===== src/rtl/matrix_load_arbiter_pkg.sv =====
// Shared constants, FSM state type and index-width helper for the matrix load arbiter.
package matrix_pkg;

    localparam int   MAT_W     = 256;
    localparam logic MEM_LATCH = 1'b0;
    localparam logic MEM_LOAD  = 1'b1;

    typedef enum logic {
        ARB_IDLE = 1'b0,
        ARB_LOAD = 1'b1
    } arb_state_t;

    // Index width for a count of items; never narrower than one bit.
    function automatic int clog2(input int value);
        int r;
        r = 0;
        while ((1 << r) < value) r++;
        if (r < 1) r = 1;
        return r;
    endfunction

endpackage


===== src/rtl/matrix_load_arbiter_if.sv =====
// Requester/bank-side bundle of the matrix load arbiter; slave = arbiter, master = requesters and banks.
interface matrix_load_arbiter_if #(
    parameter int NUM_REQ  = 4,
    parameter int NUM_BANK = 4,
    parameter int MAT_W    = matrix_pkg::MAT_W
);
    localparam int BW = matrix_pkg::clog2(NUM_BANK);

    logic [NUM_REQ-1:0]       req_valid;
    logic [NUM_REQ*BW-1:0]    req_bank;
    logic [NUM_REQ*MAT_W-1:0] req_data;
    logic [NUM_REQ-1:0]       req_ready;
    logic [NUM_BANK-1:0]      mem_state;
    logic [MAT_W-1:0]         mem_din;
    logic [NUM_BANK-1:0]      bank_full;
    logic [NUM_BANK-1:0]      bank_release;
    logic                     busy;

    modport slave (
        input  req_valid, req_bank, req_data, bank_release,
        output req_ready, mem_state, mem_din, bank_full, busy
    );

    modport master (
        output req_valid, req_bank, req_data, bank_release,
        input  req_ready, mem_state, mem_din, bank_full, busy
    );

endinterface


===== src/rtl/matrix_load_arbiter_rr_picker.sv =====
// Combinational picker: first set bit of elig at or after ptr, wrapping modulo NUM_REQ.
module rr_picker
    import matrix_pkg::*;
#(
    parameter int NUM_REQ = 4,
    parameter int RW      = clog2(NUM_REQ)
) (
    input  logic [NUM_REQ-1:0] elig,
    input  logic [RW-1:0]      ptr,
    output logic [RW-1:0]      winner,
    output logic               found
);

    logic [RW-1:0] idx;

    always_comb begin
        found  = 1'b0;
        winner = '0;
        idx    = '0;
        for (int k = 0; k < NUM_REQ; k++) begin
            idx = RW'((int'(ptr) + k) % NUM_REQ);
            if (!found && elig[idx]) begin
                found  = 1'b1;
                winner = idx;
            end
        end
    end

endmodule


===== src/rtl/matrix_load_arbiter.sv =====
// Round-robin arbiter sharing NUM_BANK matrix registers among NUM_REQ loaders, with per-bank full tracking.
// Define MATRIX_ARB_FIXED_PRIO_EN for fixed priority (lowest requester index wins).
module matrix_load_arbiter #(
    parameter int NUM_REQ  = 4,
    parameter int NUM_BANK = 4,
    parameter int MAT_W    = matrix_pkg::MAT_W
) (
    input logic                  CLK,
    input logic                  reset,
    matrix_load_arbiter_if.slave bus
);
    import matrix_pkg::*;

    localparam int BW = clog2(NUM_BANK);
    localparam int RW = clog2(NUM_REQ);

    arb_state_t          state, state_nx;
    logic [NUM_REQ-1:0]  ready_q, ready_nx;
    logic [NUM_BANK-1:0] mstate_q, mstate_nx;
    logic [NUM_BANK-1:0] full_q, full_nx;
    logic [MAT_W-1:0]    din_q, din_nx;
    logic [RW-1:0]       cur_q, cur_nx;
    logic [RW-1:0]       win, pick_ptr;
    logic [BW-1:0]       win_bank;
    logic [NUM_REQ-1:0]  elig;
    logic                found;

    // The requester being loaded this cycle is masked so it cannot win twice for one request.
    always_comb begin
        elig = '0;
        for (int i = 0; i < NUM_REQ; i++) begin
            elig[i] = bus.req_valid[i]
                   && !full_q[bus.req_bank[i*BW +: BW]]
                   && !(state == ARB_LOAD && cur_q == RW'(i));
        end
    end

    rr_picker #(.NUM_REQ(NUM_REQ), .RW(RW)) u_picker (
        .elig   (elig),
        .ptr    (pick_ptr),
        .winner (win),
        .found  (found)
    );

    assign win_bank = bus.req_bank[win*BW +: BW];

`ifdef MATRIX_ARB_FIXED_PRIO_EN
    assign pick_ptr = '0;
`else
    logic [RW-1:0] rr_ptr;

    always_ff @(posedge CLK) begin
        if (!reset) begin
            rr_ptr <= '0;
        end else if (found) begin
            rr_ptr <= (win == RW'(NUM_REQ - 1)) ? '0 : win + RW'(1);
        end
    end

    assign pick_ptr = rr_ptr;
`endif

    // NOTE: every output of this block gets a default first, so no path can infer a latch.
    always_comb begin
        state_nx  = state;
        ready_nx  = '0;
        mstate_nx = {NUM_BANK{MEM_LATCH}};
        din_nx    = din_q;
        cur_nx    = cur_q;
        full_nx   = full_q & ~bus.bank_release;

        case (state)
            ARB_IDLE: if (found)  state_nx = ARB_LOAD;
            ARB_LOAD: if (!found) state_nx = ARB_IDLE;
            default:              state_nx = ARB_IDLE;
        endcase

        // A grant's set is applied after the release mask, so set wins on the same bank.
        if (found) begin
            ready_nx[win]       = 1'b1;
            mstate_nx[win_bank] = MEM_LOAD;
            din_nx              = bus.req_data[win*MAT_W +: MAT_W];
            full_nx[win_bank]   = 1'b1;
            cur_nx              = win;
        end
    end

    // NOTE: sequential state uses non-blocking assignments so all registers update from pre-edge values.
    // NOTE: the data register is reset too, because mem_din must read zero after reset.
    always_ff @(posedge CLK) begin
        if (!reset) begin
            state    <= ARB_IDLE;
            ready_q  <= '0;
            mstate_q <= '0;
            din_q    <= '0;
            full_q   <= '0;
            cur_q    <= '0;
        end else begin
            state    <= state_nx;
            ready_q  <= ready_nx;
            mstate_q <= mstate_nx;
            din_q    <= din_nx;
            full_q   <= full_nx;
            cur_q    <= cur_nx;
        end
    end

    assign bus.req_ready = ready_q;
    assign bus.mem_state = mstate_q;
    assign bus.mem_din   = din_q;
    assign bus.bank_full = full_q;
    assign bus.busy      = (state == ARB_LOAD);

endmodule


===== src/flat_wrapper.sv =====
// flat-port wrapper written by rule: the top's interface ports become plain ports
module matrix_load_arbiter_flat import matrix_pkg::*;
#(
    parameter int NUM_REQ  = 4,
    parameter int NUM_BANK = 4,
    parameter int MAT_W    = matrix_pkg::MAT_W
)
  (CLK, reset, bus_req_valid, bus_req_bank, bus_req_data, bus_bank_release, bus_req_ready, bus_mem_state, bus_mem_din, bus_bank_full, bus_busy);
  matrix_load_arbiter_if #(.NUM_REQ(NUM_REQ), .NUM_BANK(NUM_BANK), .MAT_W(MAT_W)) bus_i ();
  input logic CLK;
  input logic reset;
  input wire logic [$bits(bus_i.req_valid)-1:0] bus_req_valid;
  input wire logic [$bits(bus_i.req_bank)-1:0] bus_req_bank;
  input wire logic [$bits(bus_i.req_data)-1:0] bus_req_data;
  input wire logic [$bits(bus_i.bank_release)-1:0] bus_bank_release;
  output wire logic [$bits(bus_i.req_ready)-1:0] bus_req_ready;
  output wire logic [$bits(bus_i.mem_state)-1:0] bus_mem_state;
  output wire logic [$bits(bus_i.mem_din)-1:0] bus_mem_din;
  output wire logic [$bits(bus_i.bank_full)-1:0] bus_bank_full;
  output wire logic [$bits(bus_i.busy)-1:0] bus_busy;
  assign bus_i.req_valid = bus_req_valid;
  assign bus_i.req_bank = bus_req_bank;
  assign bus_i.req_data = bus_req_data;
  assign bus_i.bank_release = bus_bank_release;
  assign bus_req_ready = bus_i.req_ready;
  assign bus_mem_state = bus_i.mem_state;
  assign bus_mem_din = bus_i.mem_din;
  assign bus_bank_full = bus_i.bank_full;
  assign bus_busy = bus_i.busy;
  matrix_load_arbiter #(.NUM_REQ(NUM_REQ), .NUM_BANK(NUM_BANK), .MAT_W(MAT_W)) u_core (.CLK(CLK), .reset(reset), .bus(bus_i));
endmodule

===== config.mk =====
export PLATFORM = ihp-sg13g2
export DESIGN_NAME = matrix_load_arbiter_flat
export DESIGN_NICKNAME = d
export VERILOG_FILES = /design/src/rtl/matrix_load_arbiter_pkg.sv /design/src/rtl/matrix_load_arbiter_if.sv /design/src/rtl/matrix_load_arbiter_rr_picker.sv /design/src/rtl/matrix_load_arbiter.sv /design/src/flat_wrapper.sv
export SDC_FILE = /design/constraint.sdc
export NUM_CORES = 1
export LEC_CHECK = 0
export ABC_CLOCK_PERIOD_IN_PS = 2100
export BUFFER_PORTS_ARGS = -buffer_cell sg13g2_buf_4
export CAP_MARGIN = 10
export CORE_AREA = 20 20 427 430
export CTS_CLUSTER_SIZE = 6
export DETAILED_ROUTE_END_ITERATION = 8
export DIE_AREA = 0 0 447 450
export PLACE_DENSITY = 0.5
export SETUP_SLACK_MARGIN = 0.5
export SYNTH_ARGS = -nofsm -noshare
export SYNTH_HDL_FRONTEND = slang
export SYNTH_SLANG_ARGS = --single-unit

===== constraint.sdc =====
create_clock -name CLK -period 2.1 [get_ports CLK]
set_input_delay 0.21 -clock CLK [delete_from_list [all_inputs] [get_ports CLK]]
set_output_delay 0.21 -clock CLK [all_outputs]
set_load 0.05 [all_outputs]

==> results of run 1 <==
-- kinds of logic after synthesis --
family	share of synthesized area [%]
muxes	21.8
buffers and inverters	9.87
DFF	41.3
other	0.0224
and+or+nand+nor	9.10
AOI/OAI and AO/OA	18.0
-- path summary, 6_finish.rpt --
path / cells after the start / start / endpoint
max: 15 / u_core.cur_q[1]$_SDFFE_PN0P_ / u_core.bus.mem_din[85]$_SDFFE_PN0P_
min: 2 / bus_bank_release[3] / u_core.bus.bank_full[3]$_SDFF_PN0_
max reg2reg: 15 / u_core.cur_q[1]$_SDFFE_PN0P_ / u_core.bus.mem_din[85]$_SDFFE_PN0P_
min reg2reg: 2 / u_core.bus.mem_din[231]$_SDFFE_PN0P_ / u_core.bus.mem_din[231]$_SDFFE_PN0P_
-- area by class of cell --
cell class                 instances  share of cell area, %
tie                              273                   3.14
inverter                           4                 0.0546
sequential                       273                   21.2
multi-input combinational       1238                   27.0
clock buffer                      68                   4.25
timing repair buffer            1750                   44.3
-- cells in the final DEF (no fill, tap or decap), types with 3 or more instances in the layout --
| cell | count |
|---|---|
| a21o_1 | 4 |
| nand2_1 | 136 |
| buf_8 | 79 |
| nand3_1 | 112 |
| inv_1 | 3 |
| and2_1 | 3 |
| a21oi_2 | 162 |
| nand2b_1 | 4 |
| mux2_1 | 144 |
| nor2_1 | 4 |
| a21oi_1 | 141 |
| mux4_1 | 115 |
| dfrbpq_1 | 268 |
| mux2_2 | 4 |
| tiehi | 273 |
| nor2_2 | 5 |
| o21ai_1 | 155 |
| buf_1 | 156 |
| a22oi_1 | 147 |
| nand2_2 | 86 |
| nand3b_1 | 7 |
| dfrbpq_2 | 5 |
| buf_2 | 66 |
| buf_4 | 1354 |
| buf_16 | 163 |
-- cell usage after synthesis --
cell type	n
inv_4	1
nand2b_2	1
nand2_2	1
nand3_1	112
o21ai_1	155
nor2_2	1
and3_1	1
mux2_1	148
dlygate4sd2_1	1
a21oi_2	1
and2_1	3
or2_2	1
a21o_1	4
nor3_2	1
nand2_1	221
buf_4	32
mux4_1	115
a22oi_1	147
or3_2	1
nor3_1	2
tiehi	1
a21oi_1	302
buf_8	35
a221oi_1	1
nor2_1	8
inv_1	3
nor4_1	1
nand3b_1	7
dfrbpq_1	273
buf_1	61
buf_2	42
nand2b_1	4
buf_16	23
-- routing by layer --
metal	vias up	track usage, %	wire length (um)
Metal2	10100	28.4	100000
Metal5	-	0	62
Metal1	10300	-	-
Metal4	11	0.363	4860
Metal3	443	18.7	83300
-- sequential cells by signal (all words and copies together) (netlist names) --
register / count
u_core.bus.bank_full: 4
u_core.bus.req_ready: 4
u_core.bus.mem_state: 4
u_core.bus.mem_din: 256
u_core.bus.busy: 1
u_core.pick_ptr: 2
u_core.cur_q: 2
-- critical path, delay by kind of cell, from the launching register on --
family	cells	cell delay, ns
buffers and inverters	7	0.63
DFF	1	0.20
and+or+nand+nor	3	0.25
AOI/OAI and AO/OA	5	0.65
-- power by group through the flow --
stage	clock network (mW)	registers, mW	logic [mW]
final	6.05	11.1	29.4
after global routing	6.31	11.3	30.7
after CTS	6.09	11.1	26.4
after detailed placement	0	11.1	22.4
after global placement	0	11.1	22.4
after floorplan	0	14.2	12.0
-- stage by stage --
stage	util [%]	hold WS [ns]	power (mW)	cells	setup TNS [ns]
2_1_floorplan	-	0.291	26.2	1982	0
3_3_place_gp	33.1	0.282	33.5	3439	-1.96
3_5_place_dp	33.1	0.286	33.6	3440	-0.755
4_1_cts	36.7	0.00499	43.6	3562	0
5_1_grt	38.4	0.00926	48.3	3606	0
6_report	38.4	0.0890	46.5	3606	0
-- what timing repair did --
item,CTS,global route
setup endpoints to repair,267,270
resized for setup,320,256
pin swaps,178,171
setup buffers,54,44
==> metrics.md, run 1 <==
| Metric | Value |
|---|---|
| Final worst setup slack | `~0.25 ns` |
| CTS clk-pin slew, worst paths | `around 0.030 ns` |
| Layout filler cell count | `around 10000` |
| Overall Global Routing Usage | `a little under an eighth` |
| Comb pwr share | `63.2%` |
| Seq pwr share | `23.8%` |
| Via/cell ratio | `about 5.8` |
| Synth area leaders | `dfrbpq_1 41%, mux4_1 14%, a21oi_1 8.5%, mux2_1 8.3%, nand2_1 4.9%` |
| Crit path max fanout | `7` |
| Vias in the first global route | `around 22000` |
| Int Pwr | `30.2 mW` |
| Critical path's slowest cell | `dfrbpq_2` |
| Reg area | `13400 um^2` |
| Library cells used by synthesis | `33` |
| Crit share post-route | `88.0%` |
| FMAX | `between 500 and 600 MHz` |
| Slew margin rel. | `roughly nine tenths` |
| Worst-margin pin slew | `0.256 ns` |
| Post-CTS Hold Buffers | `0` |
| Crit path cell chain | `nand2b_2 > o21ai_1 > nor2_2 > a21o_1 > a221oi_1 > buf_2 > buf_8 > nor2_2 > buf_8 > buf_8 > buf_16 > buf_16 > buf_16 > a21oi_2 > a21oi_2` |
| Buffers added on ports | `1310` |
| Final Setup Violations | `0` |
| Post-route cell area | `~63000 um^2` |
| Clock tree from TritonCTS | `built` |
| Clk pwr share | `around an eighth` |
| Ant diodes | `0` |
| Ys Warns | `1` |
| Crit. End Element | `flop` |
| Routed Wire Length | `between 150 and 200 mm` |
| First-pass GRT wire length | `between 200 and 250 mm` |
| CP required | `~2.3 ns` |
| Mapped Area | `32400 um^2` |
| Total global routing overflow | `0` |
| Via count | `approximately 21000` |
| Worst EP arrival | `roughly 2.0 ns` |
| Clock latency on the worst-skew pair | `about 0.29 ns` |
| Post-synth top area cell | `dfrbpq_1` |
| H-tree depth | `3` |
| Worst vdd ir | `roughly 15 mV` |
| Nets | `~4600` |
| Hpwl dp | `167 mm` |
| Max-fanout violation count | `0` |
| Fin. max-slew vios | `0` |
| TritonRoute pass-1 iters | `4` |
| Setup CP Type | `flop to flop` |
| Syn Inst Count | `1710` |
| Hold WC Path Type | `input pin to flop` |
| Share of the synthesized area in the top cell type | `about two fifths` |
| # rows | `about 110` |
| Switching Fraction | `between 30% and 40%` |
| Max_cap viols | `0` |
| PwrDens | `738 nW/um^2` |
| Net switching power figure | `about 16 mW` |
| GPL Wtd Cong | `roughly 0.72` |
| Wire per inst | `~52 um` |
| CP startpoint kind | `flop` |
| Dpl ws | `-0.0536 ns` |
| I/O pin total | `between 1000 and 1500` |
| Final min period | `between 1.5 and 2 ns` |
| Mean area per synthesized cell | `around 19 um^2` |
| Core Region | `around 160000 um^2` |
| CP peak stage delay | `roughly 0.20 ns` |
| Well Taps | `0` |
| Die span in x | `approximately 450 um` |
| Starting Density | `about 20%` |
| Die area | `~200000 um^2` |
| Area grow syn2layout | `94.6%` |
| Iter 0 DRT Violations | `around 1300` |
| Longest Clk Path Bufs | `3` |
| Die Ht | `450 um` |
| Placed cell areas | `between 50000 and 60000 um^2` |
| Initial antenna violation count | `1` |
| R2R Setup Slk | `0.25 ns` |
| Clock Skew | `~0.012 ns` |
| TritonCTS Buffers | `55` |
| RSZ-0062 raised after global routing | `yes` |
| Share of cells above drive strength 1 | `between 50% and 60%` |
| Leak Pwr | `~7000 nW` |
| Root Buffer | `buf_16` |
| Multi-input logic area | `17100 um^2` |
| Sequential fraction of the synthesis area | `41.3%` |
| Largest net degree at the start of global routing | `9` |
| Drt drc | `0` |
| Status | `completed` |
| Post-synthesis register bit count | `between 200 and 300` |
| Final Hold Viols | `0` |
| CTS Sinks | `between 200 and 300` |
| DRT antenna net count | `0` |
(Power assumes the default switching activity.)
==> run 2, diff against run 1 <==
ABC_CLOCK_PERIOD_IN_PS = 2000   (was 2100)
CAP_MARGIN = not set   (was 10)
clock period = 2 ns   (was 2.1 ns; I/O delays follow)
==> run 2 against run 1 <==
The run now ends with setup timing unresolved. Die area unchanged. Highest routed layer unchanged. Utilization increased by 0.38 points. Critical path depth increased by 1. Hold slack improved by 0.017 ns. Largest cell class unchanged. Via count increased by 1.4%. Sequential share of layout area decreased by 0.21 points. Clock power increased by 5.5%. Final cell count increased by 0.97%. Total power increased by 6.3%. Critical path type unchanged. Global-route usage increased by 0.079 points.
==> metrics.md, run 2 (synthesis gave the netlist of run 1 again) <==
| Metric | Value |
|---|---|
| Longest Clk Path Bufs | `3 (unchanged)` |
| CP peak stage delay | `0.25 ns (+0.05 ns)` |
| Via/cell ratio | `5.80 (+0.38%)` |
| Max-fanout violation count | `0 (unchanged)` |
| Most common cell after layout, fill and taps aside | `buf_4` |
| Dpl ws | `-0.334 ns (-0.280 ns)` |
| CP required | `2.18 ns (-0.09 ns)` |
| PwrDens | `776 nW/um^2 (+5.2%)` |
| Metal2 Wirelength | `102 mm (+2.2%)` |
| Hold WC Path Type | `input pin to flop` |
| Initial antenna violation count | `2 (+1)` |
| Final Setup Violations | `17 (+17)` |
| Vias in the first global route | `22500 (+1.0%)` |
| # rows | `107 (unchanged)` |
| Worst-margin pin slew | `0.254 ns (-0.00164 ns)` |
| Hpwl dp | `168 mm (+0.21%)` |
| FMAX | `487 MHz (-10%)` |
| Clock latency on the worst-skew pair | `0.29 ns (about the same)` |
| Crit path max-delay family | `buffers and inverters` |
| Largest net degree at the start of global routing | `9 (unchanged)` |
| Starting Density | `19.7% (unchanged)` |
| Routed Wire Length | `190 mm (+1.2%)` |
| Wire per inst | `52.3 um (+0.22%)` |
| Setup CP Type | `flop to flop` |
| Slew margin rel. | `89.9% (about the same)` |
| Overall Global Routing Usage | `11.7% (+0.079 points)` |
| TritonCTS Buffers | `55 (unchanged)` |
| Final Hold Viols | `0 (unchanged)` |
| Via count | `21100 (+1.4%)` |
| Hold_ws | `0.106 ns (+0.0174 ns)` |
| TritonRoute pass-1 iters | `4 (unchanged)` |
| Worst EP arrival | `2.23 ns (+0.22 ns)` |
| Ant diodes | `0 (unchanged)` |
| Layout filler cell count | `10300 (+0.16%)` |
| Max FFs per register | `256 (unchanged)` |
| Clock tree from TritonCTS | `built` |
| Crit path cell chain | `buf_1 > mux4_1 > buf_1 > nor2_2 > a21o_1 > a221oi_1 > buf_2 > buf_8 > buf_16 > buf_8 > buf_16 > buf_16 > buf_16 > mux4_1 > nand2_1 > nand2_1` |
| CTS clk-pin slew, worst paths | `0.02 ns (about the same)` |
| DR WL Metal3 | `84.6 mm (+1.6%)` |
| Leak Pwr | `6980 nW (-0.51%)` |
| Iter 0 DRT Violations | `1192 (-11%)` |
| GPL Wtd Cong | `0.700 (-2.4%)` |
| Final worst setup slack | `-0.0535 ns (-0.306 ns)` |
| Fin. max-slew vios | `0 (unchanged)` |
| RSZ-0062 raised after global routing | `yes` |
| Crit path max fanout | `7 (unchanged)` |
| Die area | `201000 um^2 (unchanged)` |
| Critical path's slowest cell | `mux4_1` |
| Share of cells above drive strength 1 | `54.8% (+1.3 points)` |
| Worst Path Buf+Inv | `9 (+2)` |
| Worst path most repeated cell | `buf_16` |
| Failing checks | `setup timing` |
| Root Buffer | `buf_16` |
| Max_cap viols | `0 (unchanged)` |
| Crit share post-route | `103% (+15 points)` |
| Well Taps | `0 (unchanged)` |
| Metal4 WL | `3.57 mm (-26%)` |
| Worst reg2reg startpoint | `u_core.bus.bank_full[3]$_SDFF_PN0_` |
| Die span in x | `447 um (unchanged)` |
| Area grow syn2layout | `96.5%` |
| Drt drc | `0 (unchanged)` |
| H-tree depth | `3 (unchanged)` |
| Most frequent cells in the layout | `1340 x buf_4, 273 x tiehi, 269 x dfrbpq_1` |
| Final min period | `2.05 ns (+0.206 ns)` |
| CP Launch Point | `u_core.bus.bank_full[3]$_SDFF_PN0_` |
| DRT antenna net count | `0 (unchanged)` |
| Total global routing overflow | `0 (unchanged)` |
| Clock Skew | `0.0109 ns (-0.00146 ns)` |
| CTS Sinks | `273 (unchanged)` |
| Die Ht | `450 um (unchanged)` |
| DR top layer | `Metal5` |
| Nets | `4673 (+0.78%)` |
| CP startpoint kind | `flop` |
| Crit. End Element | `flop` |
| Worst vdd ir | `22.8 mV (+47%)` |
| Hold wc startpoint | `bus_req_data[553]` |
| I/O pin total | `1311 (unchanged)` |
| Buffers added on ports | `1310 (unchanged)` |
| Core Region | `164000 um^2 (unchanged)` |
| First-pass GRT wire length | `243 mm (+0.34%)` |
| Status | `finished, violations left` |
## run 2: cell count changes in the layout (fill, tap and decap cells not counted), moves of 2 or more
cell	change
a21oi_2	+45
buf_2	+2
nand2_2	+28
buf_16	+3
nand2_1	-28
buf_4	-14
a21oi_1	-45
buf_1	+44
## run 2: layout make-up
class / count / area [um^2] / area share, %
inverters: 4 / 34.5 / 0.0541
flip-flops and latches: 273 / 13400 / 21.0
multi-input cells: 1238 / 17400 / 27.3
repair buffers: 1786 / 28200 / 44.3
tie cells: 273 / 1980 / 3.11
clock buffers: 67 / 2670 / 4.20
## run 2: worst min-delay path, stage by stage
cell and delay [ns]:
buf_4 0.06, a21oi_2 0.05, a21oi_1 0.05
## run 2: routing by layer
layer / global-route usage (%) / vias up
Metal1: - / 10300
Metal2: 28.6 / 10300
Metal3: 19.0 / 461
Metal4: 0.157 / 2
Metal5: 0 / -
## run 2: where the power goes
part           total [mW]  switching (mW)  internal [mW]
logic                31.4            14.2           17.2
registers            11.7            1.02           10.7
clock network        6.38            2.15           4.22
## run 2: timing repair
action / 4_1_cts / 5_1_grt
resized for setup: 276 / 327
setup buffers: 58 / 50
endpoints found under the hold margin: 1 / 0
hold buffers: 1 / 0
pin swaps: 128 / 153
endpoints found under the setup margin: 271 / 273
## run 2: stage by stage
step	util, %	power (mW)	instance area [um^2]	cells	TNS (ns)
6_report	38.8	49.5	63700	3641	-0.278
5_1_grt	38.8	51.3	63700	3641	-11.74
3_3_place_gp	33.4	35.8	54900	3458	-0.0934
4_1_cts	37.0	46.3	60900	3591	0
3_5_place_dp	33.4	35.8	54900	3465	-8.98
2_1_floorplan	-	27.5	34900	1982	0
## run 2: path summary, 6_finish.rpt
kind | endpoint | slack [ns] | cells after the start
worst min register to register | u_core.bus.mem_din[234]$_SDFFE_PN0P_ | 0.29 | 2
worst max register to register | u_core.bus.mem_din[183]$_SDFFE_PN0P_ | -0.05 | 16
worst min-delay path | u_core.bus.mem_din[41]$_SDFFE_PN0P_ | 0.11 | 3
worst max-delay path | u_core.bus.mem_din[183]$_SDFFE_PN0P_ | -0.05 | 16
==> run 3, diff against run 2 <==
ABC_AREA = 1   (was not set)
ABC_CLOCK_PERIOD_IN_PS = 1920   (was 2000)
CORE_AREA = 20 20 431 434   (was 20 20 427 430)
DIE_AREA = 0 0 451 454   (was 0 0 447 450)
PLACE_DENSITY = 0.52   (was 0.5)
clock period = 1.92 ns   (was 2 ns; I/O delays follow)
==> run 3 against run 2 <==
The run still ends with setup timing unresolved. Worst setup slack worse by 0.18 ns. Area after synthesis grew 15%. Clock-buffer cell count shrank 4. Die area rose by 1.8%. Design area increased by 7.5%. Hold slack better by 0.022 ns.
==> metrics.md, run 3 <==
| Metric | Value |
|---|---|
| Iter 0 DRT Violations | `1461 (+23%)` |
| Hpwl dp | `179 mm (+6.9%)` |
| Root Buffer | `buf_16` |
| Well Taps | `0 (unchanged)` |
| Slew margin rel. | `88.4% (-1.5 points)` |
| Crit path max fanout | `8 (+1)` |
| Ant diodes | `0 (unchanged)` |
| Syn Inst Count | `2648 (+55%)` |
| Total negative slack | `-33.02 ns (-32.74 ns)` |
| Final min period | `2.15 ns (+0.0969 ns)` |
| Hold WC Path Type | `input pin to flop` |
| Crit share post-route | `112% (+9.3 points)` |
| Buffers added on ports | `1310 (unchanged)` |
| Total global routing overflow | `0 (unchanged)` |
| Sequential fraction of the synthesis area | `35.8% (-5.4 points)` |
| Post-synth top area cell | `dfrbpq_1` |
| Die span in x | `451 um (+0.89%)` |
| Ys Warns | `1 (unchanged)` |
| Share of cells above drive strength 1 | `54.8% (about the same)` |
| Clock Skew | `0.0113 ns (+0.000380 ns)` |
| Most common cell in the netlist | `nand2_1` |
| Clock tree from TritonCTS | `built` |
| Starting Density | `22.3% (+2.6 points)` |
| Worst R2R Path Depth | `20 (+4)` |
| R2R Setup Slk | `-0.23 ns (-0.18 ns)` |
| DP Cell Count | `4467 (+29%)` |
| Final Instance Count excl. Fillers | `4662 (+28%)` |
| Max_cap viols | `0 (unchanged)` |
| Wire per inst | `43.3 um (-17%)` |
| Via/cell ratio | `5.42 (-6.4%)` |
| CP startpoint kind | `flop` |
| # rows | `108 (+0.93%)` |
| CP Launch Point | `u_core.bus.bank_full[0]$_SDFF_PN0_` |
| FMAX | `465 MHz (-4.5%)` |
| Final Setup Violations | `265 (+248)` |
| Worst EP arrival | `2.32 ns (+0.09 ns)` |
| H-tree depth | `3 (unchanged)` |
| Routed Wire Length | `202 mm (+5.9%)` |
| Final Hold Viols | `0 (unchanged)` |
| I/O pin total | `1311 (unchanged)` |
| Area grow syn2layout | `83.6%` |
| Core Region | `168000 um^2 (+1.9%)` |
| Max-fanout violation count | `0 (unchanged)` |
| Worst reg2reg startpoint | `u_core.bus.bank_full[0]$_SDFF_PN0_` |
| Overall Global Routing Usage | `12.2% (+0.45 points)` |
| Hold_ws | `0.128 ns (+0.0217 ns)` |
| Post-synthesis register bit count | `273 (unchanged)` |
| Layout filler cell count | `10700 (+4.0%)` |
| Fin. max-slew vios | `0 (unchanged)` |
| Mean area per synthesized cell | `14.1 um^2 (-26%)` |
| Initial antenna violation count | `1 (-1)` |
| Drt drc | `0 (unchanged)` |
| Largest net degree at the start of global routing | `9 (unchanged)` |
| CTS Sinks | `273 (unchanged)` |
| Final worst setup slack | `-0.230 ns (-0.177 ns)` |
| First-pass GRT wire length | `261 mm (+7.3%)` |
| Share of the synthesized area in the top cell type | `35.8% (-5.4 points)` |
| Status | `finished, violations left` |
| DRT antenna net count | `0 (unchanged)` |
| Setup crit end | `u_core.bus.mem_din[6]$_SDFFE_PN0P_` |
| RSZ-0062 raised after global routing | `yes` |
| TritonCTS Buffers | `55 (unchanged)` |
| CTS clk-pin slew, worst paths | `0.02 ns (about the same)` |
| Setup CP Type | `flop to flop` |
| Clock latency on the worst-skew pair | `0.29 ns (about the same)` |
| Max FFs per register | `256 (unchanged)` |
| TritonRoute pass-1 iters | `5 (+1)` |
| Ys flop type | `dfrbpq_1` |
| GPL Wtd Cong | `0.673 (-3.9%)` |
| CP required | `2.09 ns (-0.09 ns)` |
| Commonest cells post-synth | `540 x nand2_1, 273 x dfrbpq_1, 258 x o21ai_1` |
| Vias in the first global route | `26500 (+18%)` |
| FF-to-FF End | `u_core.bus.mem_din[6]$_SDFFE_PN0P_` |
| Die Ht | `454 um (+0.89%)` |
| Worst-margin pin slew | `0.291 ns (+0.0371 ns)` |
| Mapped Area | `37300 um^2 (+15%)` |
| Synth area leaders | `dfrbpq_1 36%, nand2_1 10%, nor2_2 7.4%, nand2_2 6.4%, o21ai_1 6.3%` |
| Nets | `5698 (+22%)` |
| Most common cell after layout, fill and taps aside | `buf_4` |
| Crit. End Element | `flop` |
| Library cells used by synthesis | `31 (-6.1%)` |
| Die area | `205000 um^2 (+1.8%)` |
| Via count | `25300 (+20%)` |
| Most frequent cells in the layout | `1333 x buf_4, 424 x nand2_1, 334 x nand2_2` |
| Failing checks | `setup timing` |
| Longest Clk Path Bufs | `3 (unchanged)` |
-- run 3: cell types whose count changed after synthesis, sizes merged, moves of 27 or more --
cell   before  now
nand2     222  758
nor2        9  290
nor2b       0  261
mux2      148    0
a21oi     303  181
mux4      115    0
nand3     112  215
o21ai     155  258
nor3        3   86
a22oi     147   69
inv         4   31
-- run 3: area by class of cell --
| type | instances | area (um^2) | share of cell area [%] |
|---|---|---|---|
| tie | 273 | 1980 | 2.89 |
| inverter | 31 | 234 | 0.342 |
| sequential | 273 | 13400 | 19.5 |
| clock buffer | 63 | 2650 | 3.86 |
| multi-input combinational | 2129 | 21000 | 30.7 |
| timing repair buffer | 1893 | 29200 | 42.7 |
-- run 3: worst min path at each step --
stage / from / endpoint / slack (ns) / depth (start not counted)
4_1_cts: bus_bank_release[0] / u_core.bus.bank_full[0]$_SDFF_PN0_ / 0.04 / 3
3_3_place_gp: u_core.bus.mem_din[184]$_SDFFE_PN0P_ / u_core.bus.mem_din[184]$_SDFFE_PN0P_ / 0.33 / 2
6_report: bus_bank_release[1] / u_core.bus.bank_full[1]$_SDFF_PN0_ / 0.13 / 3
3_5_place_dp: u_core.bus.mem_din[205]$_SDFFE_PN0P_ / u_core.bus.mem_din[205]$_SDFFE_PN0P_ / 0.33 / 2
5_1_grt: bus_bank_release[2] / u_core.bus.bank_full[2]$_SDFF_PN0_ / 0.06 / 3
2_1_floorplan: bus_bank_release[0] / u_core.bus.bank_full[0]$_SDFF_PN0_ / 0.32 / 2
-- run 3: cells by family (layout without fill, tap and decap cells) --
logic type                after synthesis  count (layout)  share of synthesized area (%)
xor gates and xnor gates                1               1                         0.0389
other                                   1             273                         0.0194
AOI/OAI and AO/OA                     509             509                           12.7
DFF                                   273             273                           35.8
and+or+nand+nor                      1619            1619                           40.9
buffers and inverters                 245            1987                           10.5
-- run 3: stage by stage --
stage          cell area, um^2  setup slack (ns)  util (%)
5_1_grt                  68500            -0.387      40.9
2_1_floorplan            39700             0.194         -
3_5_place_dp             60000            -0.441      35.8
3_3_place_gp             60000            -0.126      35.8
6_report                 68500            -0.230      40.9
4_1_cts                  63700           -0.0992      38.0
-- run 3: routing by layer --
metal	wire [um]	global-route usage, %	part of all wire (%)
Metal5	36	0	0.018
Metal4	5660	0.242	2.8
Metal3	96200	21.1	48
Metal2	99800	27.9	49
-- run 3: worst max-delay path, cell delays in order (launching register included) --
cell and delay [ns]:
dfrbpq_2 0.22, nand2b_2 0.10, nand3_1 0.15, nand3_1 0.10, nand3_1 0.17, nand2_2 0.08, nand2_2 0.06, nand3_1 0.05
buf_2 0.09, nand2_2 0.08, buf_2 0.11, nand2_2 0.06, inv_8 0.05, buf_8 0.08, buf_16 0.08, buf_16 0.08
nand2_2 0.03, nand3_1 0.17, buf_4 0.13, nor3_2 0.08, nor2_2 0.04
-- run 3: timing repair --
action	4_1_cts	5_1_grt
setup buffers	43	89
endpoints found under the setup margin	270	273
hold endpoints to repair	0	0
hold buffers	0	0
resized for setup	93	450
cloned	0	0
pin swaps	26	118
Power of run 3 is not shown: default switching activity piles up to over one toggle a cycle in this logic, so the estimate is an artifact.
